==> config.mk <==
export PLATFORM = ihp-sg13g2
export DESIGN_NAME = main_ctrl_fsm
export DESIGN_NICKNAME = d
export VERILOG_FILES = /design/src/rtl/main_ctrl_fsm.sv
export SDC_FILE = /design/constraint.sdc
export NUM_CORES = 1
export LEC_CHECK = 0
export BUFFER_PORTS_ARGS = -buffer_cell sg13g2_buf_2
export CAP_MARGIN = 40
export CORE_ASPECT_RATIO = 0.5
export CORE_UTILIZATION = 25
export CTS_BUF_LIST = sg13g2_buf_2 sg13g2_buf_4 sg13g2_buf_8
export DETAILED_ROUTE_END_ITERATION = 8
export PLACE_DENSITY = 0.44
export SETUP_SLACK_MARGIN = 0.05
export SLEW_MARGIN = 10
export SYNTH_ARGS = -nofsm -noshare
export SYNTH_HDL_FRONTEND = slang
export SYNTH_SLANG_ARGS = --single-unit
==> constraint.sdc <==
create_clock -name clk -period 3.6 [get_ports clk]
set_input_delay 0.54 -clock clk [delete_from_list [all_inputs] [get_ports clk]]
set_output_delay 0.54 -clock clk [all_outputs]
set_load 0.01 [all_outputs]
==> src/rtl/main_ctrl_fsm.sv <==
// main_ctrl_fsm: multi-cycle main control FSM (fetch/decode/execute/mem/wb)
// Ports: clk, rst_n | opcode, fun3, mem_ready in | mem/datapath controls,
//        ALUop, fault, fault_code, state_out, retired out
module main_ctrl_fsm #(
   parameter int TIMEOUT = 16,
   parameter int CNT_W   = 32
) (
   input  logic             clk,
   input  logic             rst_n,
   input  logic [6:0]       opcode,
   input  logic [2:0]       fun3,
   input  logic             mem_ready,
   output logic             mem_req,
   output logic             mem_read,
   output logic             mem_write,
   output logic             iord,
   output logic             ir_write,
   output logic             pc_write,
   output logic             branch,
   output logic             reg_write,
   output logic [1:0]       alu_src_a,
   output logic [1:0]       alu_src_b,
   output logic [1:0]       result_src,
   output logic [1:0]       ALUop,
   output logic             fault,
   output logic [1:0]       fault_code,
   output logic [3:0]       state_out,
   output logic [CNT_W-1:0] retired
);

   typedef enum logic [3:0] {
      S_FETCH    = 4'd0,
      S_DECODE   = 4'd1,
      S_MEMADR   = 4'd2,
      S_MEMREAD  = 4'd3,
      S_MEMWB    = 4'd4,
      S_MEMWRITE = 4'd5,
      S_EXECR    = 4'd6,
      S_ALUWB    = 4'd7,
      S_BEQ      = 4'd8,
      S_FAULT    = 4'd15
   } state_e;

   localparam logic [6:0] OP_LD = 7'b0000011;
   localparam logic [6:0] OP_ST = 7'b0100011;
   localparam logic [6:0] OP_R  = 7'b0110011;
   localparam logic [6:0] OP_BR = 7'b1100011;

   localparam int TW = (TIMEOUT > 1) ? $clog2(TIMEOUT) : 1;
   localparam logic [TW-1:0] TLIM =
      (TIMEOUT > 0) ? TW'(TIMEOUT - 1) : '0;

   state_e           state_q, state_d;
   logic [TW-1:0]    wcnt_q, wcnt_d;
   logic [1:0]       fcode_q, fcode_d;
   logic [CNT_W-1:0] ret_q;
   logic             retire;
   logic             waiting;
   logic             tmo;

   logic       req_c, rd_c, wr_c, iord_c, ir_c, pc_c;
   logic       br_c, rw_c, flt_c;
   logic [1:0] a_c, b_c, rs_c, op_c;

   always_comb begin
      state_d = state_q;
      fcode_d = fcode_q;
      retire  = 1'b0;
      waiting = 1'b0;
      req_c   = 1'b0;
      rd_c    = 1'b0;
      wr_c    = 1'b0;
      iord_c  = 1'b0;
      ir_c    = 1'b0;
      pc_c    = 1'b0;
      br_c    = 1'b0;
      rw_c    = 1'b0;
      flt_c   = 1'b0;
      a_c     = 2'b00;
      b_c     = 2'b00;
      rs_c    = 2'b00;
      op_c    = 2'b00;
      unique case (state_q)
         S_FETCH: begin
            req_c   = 1'b1;
            rd_c    = 1'b1;
            b_c     = 2'b10;
            waiting = 1'b1;
            if (mem_ready) begin
               ir_c    = 1'b1;
               pc_c    = 1'b1;
               state_d = S_DECODE;
            end
         end
         S_DECODE: begin
            a_c = 2'b01;
            b_c = 2'b01;
            if (opcode == OP_LD || opcode == OP_ST)
               state_d = S_MEMADR;
            else if (opcode == OP_R)
               state_d = S_EXECR;
            else if (opcode == OP_BR && fun3 == 3'b000)
               state_d = S_BEQ;
            else begin
               state_d = S_FAULT;
               fcode_d = 2'b01;
            end
         end
         S_MEMADR: begin
            a_c     = 2'b10;
            b_c     = 2'b01;
            state_d = (opcode == OP_ST) ? S_MEMWRITE : S_MEMREAD;
         end
         S_MEMREAD: begin
            req_c   = 1'b1;
            rd_c    = 1'b1;
            iord_c  = 1'b1;
            waiting = 1'b1;
            if (mem_ready) state_d = S_MEMWB;
         end
         S_MEMWB: begin
            rw_c    = 1'b1;
            rs_c    = 2'b01;
            state_d = S_FETCH;
            retire  = 1'b1;
         end
         S_MEMWRITE: begin
            req_c   = 1'b1;
            wr_c    = 1'b1;
            iord_c  = 1'b1;
            waiting = 1'b1;
            if (mem_ready) begin
               state_d = S_FETCH;
               retire  = 1'b1;
            end
         end
         S_EXECR: begin
            a_c     = 2'b10;
            op_c    = 2'b10;
            state_d = S_ALUWB;
         end
         S_ALUWB: begin
            rw_c    = 1'b1;
            state_d = S_FETCH;
            retire  = 1'b1;
         end
         S_BEQ: begin
            a_c     = 2'b10;
            op_c    = 2'b01;
            br_c    = 1'b1;
            state_d = S_FETCH;
            retire  = 1'b1;
         end
         S_FAULT: flt_c = 1'b1;
         default: state_d = S_FAULT;
      endcase

      // a completing transfer in the last allowed cycle beats the timeout
      tmo = (TIMEOUT != 0) && waiting && !mem_ready && (wcnt_q == TLIM);
      if (tmo) begin
         state_d = S_FAULT;
         fcode_d = 2'b10;
      end

      if (state_d != state_q)
         wcnt_d = '0;
      else if (waiting && !mem_ready)
         wcnt_d = wcnt_q + 1'b1;
      else
         wcnt_d = wcnt_q;
   end

   always_ff @(posedge clk or negedge rst_n) begin
      if (!rst_n) begin
         state_q <= S_FETCH;
         wcnt_q  <= '0;
         fcode_q <= 2'b00;
         ret_q   <= '0;
      end else begin
         state_q <= state_d;
         wcnt_q  <= wcnt_d;
         fcode_q <= fcode_d;
         if (retire) ret_q <= ret_q + 1'b1;
      end
   end

   // reset forces controls low combinationally so mem_req drops at once
   assign {mem_req, mem_read, mem_write, iord, ir_write, pc_write,
           branch, reg_write, fault, alu_src_a, alu_src_b,
           result_src, ALUop} = rst_n ?
          {req_c, rd_c, wr_c, iord_c, ir_c, pc_c, br_c, rw_c, flt_c,
           a_c, b_c, rs_c, op_c} : 17'd0;

   assign fault_code = fcode_q;
   assign state_out  = state_q;
   assign retired    = ret_q;

endmodule

[After elaboration in Yosys (flattened, before gate mapping)]
Index checks and enable logic that the tools add are counted.
W data, S select, Z words.
Word-level totals
  word-level logic and storage cells: 72
  register bits: 42
  output and inout port bits: 55
  bits of input ports: 13
Operators by class
  equal/unequal tests: 18
  reduce and logical (&&, ||, !) cells: 17
  multiplexer cells: 31
  add/subtract/negate cells: 2
Operators with widths (number)
  $add A32 B1 Y32 const B: 1
  $mux W4: 8
  $pmux W4 S8: 1
  $mux W17: 1
  $eq A4 B3 Y1 const B: 4
  $eq A7 B6 Y1 const B: 2
  $eq A4 B4 Y1 const B: 3
  $pmux W2 S2: 3
  $mux W1: 10
  $mux W2: 5
  $reduce_or A3 Y1: 3
  $eq A4 B2 Y1 const B: 2
  $reduce_or A2 Y1: 4
  $eq A7 B2 Y1 const B: 1
  $eq A7 B7 Y1 const B: 1
  $mux W3: 2
  $ne A2 B2 Y1 const B: 3
  $add A4 B1 Y4 const B: 1
  $eq A4 B1 Y1 const B: 1
  $logic_not A4 Y1: 1
  $ne A4 B4 Y1: 1
  $reduce_and A4 Y1: 1
  $reduce_bool A2 Y1: 2
  $logic_and A1 B1 Y1: 3
  4 further kinds: 4

[Depth between registers and ports, before layout]
  depth after elaboration: 9
  gate-level depth with buffers: 8
  depth with buffers taken out: 6

[Worst setup path before layout]
OpenSTA, ideal clock, no wires.
  kind: in2reg
  start: input port mem_ready
  end: register ret_q[24] (netlist: retired[24])
  path buffers: 1
  data required time: 3.476 ns
  slack: 2.039 ns
  arrival: 1.437 ns
  setup time: 0.124 ns
  stages: 7
  path through: o21ai_1 > a21oi_1 > o21ai_1 > nor4_2 > buf_8 > nand4_1 > xnor2_1
Between the ends
  word-level cells in the longest chain between the ends: 2
RTL lines
  from (decl): RTL line 12  | input logic mem_ready,
  $mux W1: RTL line 132  | if (mem_ready) begin
  $pmux W1 S2: RTL line 83  | unique case (state_q)
  to (signal assigned): RTL line 183  | if (retire) ret_q <= ret_q + 1'b1;
  to (decl): RTL line 56  | logic [CNT_W-1:0] ret_q;
No other way between the ends.
A chain may end at the register's enable or synchronous reset.

[Worst setup path in the final report]
  start: register state_q[1] (netlist: state_out[1])
  end: register ret_q[22] (netlist: retired[22])
Between the ends
  word-level cells in the longest chain between the ends: 3
  elaborated cells between the ends (all ways): 6
  classes of those cells: 4 x eq/ne; 1 x mux; 1 x reduce/logical
RTL lines
  from (decl): RTL line 53  | state_e state_q, state_d;
  from (signal assigned): RTL line 180  | state_q <= state_d;
  $eq A4 B4 Y1 / $eq A4 B3 Y1 (equally long branches): RTL line 83
  $reduce_or A3 Y1 (no source line)
  $pmux W1 S2 (*): RTL line 83
Mark *: on every way between the ends. The rest lies on a longest branch, timed or not.

==> impl_metrics.py <==
metrics = {
    "cts": {
        "cts_num_sinks": 42,
        "tritoncts": "done",
        "htreeDepth": 3,
        "ctsHoldBuffers": 0,
        "clkTransAtPathRegs_ns": 0.03,
        "postCtsSetupBuffers": 0,
        "insertion_delay_ns": 0.17,
        "numCtsBuffers": 9,
        "clk_path_buf_depth": 2,
        "cts_resized": 0,
        "root_buffer": "buf_8",
    },
    "place": {
        "port_buffers": 66,
        "place_congestion": 0.516,
        "dp_hpwl_um": 7490,
    },
    "setup_path": {
        "worst-endpoint-arrival_ns": 1.86,
        "crit_fanout": 8,
        "crit_slowest_cell": "nor4_2",
        "cp-end-kind": "flop",
        "crit_family": "simple AND/OR/NAND/NOR gates",
        "critPathLaunch": "state_out[1]$_DFF_PN0_",
        "cp_common_cell": "buf_1",
        "worstPathCellList": "buf_1 -> nor3_2 -> and2_2 -> o21ai_1 -> nor4_2 -> buf_1 -> nand4_1 -> xnor2_1",
        "criticalPathCategory": "reg -> reg",
        "crit_required_ns": 3.65,
        "r2r-start": "state_out[1]$_DFF_PN0_",
        "cp_num_buf_inv": 2,
        "max_stage_delay_ns": 0.29,
        "startpoint_type": "flop",
    },
    "synth": {
        "netlist_instances": 253,
        "synth_area_um2": 4260,
        "synth_simple_gate_area_share_pct": 28.2,
        "synth-compound-area-share_pct": 5.24,
        "synth.area.mux_share_pct": 0.851,
        "postSynthAreaPerCell_um2": 16.8,
        "synth_comb_area_leader": "simple AND/OR/NAND/NOR gates",
        "synth_xor_area_share_pct": 12.9,
        "synth_cell_type_count": 31,
        "ys_seq_area_share_pct": 48.3,
        "yosysWarnings": 1,
        "yosys_most_used_dff": "dfrbpq_1",
        "syn_nets": 266,
        "ys_ff_latch": 42,
    },
    "final_layout": {
        "n_antenna_cell": 0,
        "layout-drive-gt1-share_pct": 23.4,
        "area_growth_pct": 19.6,
        "final_cell_mix": "66 x buf_2, 42 x dfrbpq_1, 30 x xnor2_1, 21 x nand4_1, 18 x nand2_1",
        "nets": 347,
        "mostFrequentLayoutCell": "buf_2",
    },
    "sta": {
        "report.final.slew_viol_count": 0,
        "min_period_over_period_pct": 50.3,
        "clock_skew_ns": 0.00403,
        "setup_violations": 0,
        "hold_viol": 0,
        "drv_fanout": 0,
        "tightest_slew_ns": 0.408,
        "max_freq_mhz": 552,
        "tns_ns": 0,
        "rsz0062_at_grt": "false",
        "min_period_ns": 1.81,
        "slew_headroom_pct": 83.7,
    },
    "floorplan": {
        "dieArea_um2": 28000,
        "core-area_um2": 16700,
        "num_io_pins": 68,
        "rows": 24,
        "die_y_um": 127,
        "die_w_um": 220,
        "nWellTaps": 0,
        "initial_utilization_pct": 25.5,
    },
    "routing": {
        "wl_um": 9410,
        "ant_nets": 0,
        "drc": 0,
        "first_pass_iters": 4,
        "vias_per_cell": 6.05,
        "routedWlPerCell_um": 27.8,
        "dr_total_vias": 2044,
        "drt-initial-drc-count": 128,
    },
    "grt": {
        "grt_usage_pct": 4.54,
        "grt_pass1_vias": 2153,
        "grt_max_degree": 9,
        "grt.overflow.total": 0,
        "grt_pass1_wl_um": 14500,
        "antenna_found_initial": 0,
    },
    "power_and_ir_drop": {
        "design_power_total_mw": 0.956,
        "p_leak_nw": 745,
        "ir_worst_vdd_mv": 2.04,
        "p_per_area_nw_per_um2": 187,
    },
    "hold_path": {
        "hold_path_startpoint": "retired[31]$_DFFE_PN0P_",
        "hold_path_class": "reg -> reg",
    },
    "run": {
        "maxCapViolations": 0,
    },
    "run_status": {
        "status": "finished clean",
    },
}
final timing paths:
check / to / cells after the start / slack (ns)
hold reg to reg: retired[31]$_DFFE_PN0P_ / 1 / 0.28
setup reg to reg: retired[22]$_DFFE_PN0P_ / 8 / 1.79
max in group asynchronous: retired[28]$_DFFE_PN0P_ / 4 / 2.25
setup / recovery: retired[22]$_DFFE_PN0P_ / 8 / 1.79
min in group asynchronous: state_out[0]$_DFF_PN0_ / 1 / 0.61
hold / removal: retired[31]$_DFFE_PN0P_ / 1 / 0.28
kinds of logic (layout without fill, tap and decap cells):
kind of cell	count (synthesis)	count (layout)
xor gates and xnor gates	38	38
buffers and inverters	23	108
and+or+nand+nor	124	124
muxes	2	2
other	1	1
AOI/OAI and AO/OA	23	23
DFF	42	42
state kept, by name (all words and copies together) (netlist names):
name	count
wcnt_q	4
fault_code	2
state_out	4
retired	32
metrics by stage:
step | setup WS, ns | hold WS, ns | util, % | instance area, um^2 | std cells
final | 1.79 | 0.279 | 30.5 | 5100 | 338
after detailed placement | 1.65 | 0.278 | 29.0 | 4850 | 323
after global placement | 1.68 | 0.271 | 29.0 | 4850 | 323
after floorplan | 2.04 | 0.286 | - | 4260 | 253
after CTS | 1.81 | 0.282 | 30.5 | 5100 | 338
after global routing | 1.63 | 0.295 | 30.5 | 5100 | 338
cells in the mapped netlist, types with 2 or more instances:
cell / count / share of area [%]
nand4_1: 21 / 5.4
a21oi_1: 10 / 2.1
buf_8: 2 / 1.1
dfrbpq_1: 42 / 48
a21o_1: 2 / 0.60
nor2_1: 17 / 2.9
or2_1: 3 / 0.64
nand3_1: 14 / 3.0
and2_1: 12 / 2.6
or4_1: 2 / 0.68
nand2_1: 18 / 3.1
nor2b_1: 2 / 0.43
xor2_1: 8 / 2.7
nor3_2: 2 / 0.77
nand3b_1: 2 / 0.60
nor3_1: 9 / 1.9
o21ai_1: 9 / 1.9
buf_1: 7 / 1.2
nor4_1: 6 / 1.5
xnor2_1: 30 / 10
and3_1: 6 / 1.8
buf_2: 3 / 0.64
mux2_1: 2 / 0.85
nand2b_1: 4 / 0.85
inv_1: 11 / 1.4
and4_1: 4 / 1.4
layout make-up:
type                            count  area, um^2
Tie cell                            1        7.26
Multi-Input combinational cell    187        2010
Clock buffer                        9         212
Fill cell                        1142       11600
Clock inverter                      6        32.7
Inverter                           11        59.9
Timing Repair Buffer               82         715
Sequential cell                    42        2060
power breakdown:
part / internal, mW / switching, mW
Clock: 0.189 / 0.128
Combinational: 0.00673 / 0.0128
Sequential: 0.618 / 0
metal layers:
layer	GRT usage, %	vias to the layer above	wire length [um]
Metal5	0	-	0
Metal4	0	0	39
Metal3	6.92	12	3940
Metal2	11.9	955	5430
Metal1	-	1077	-
No activity file was read; power rests on OpenSTA's default activity.
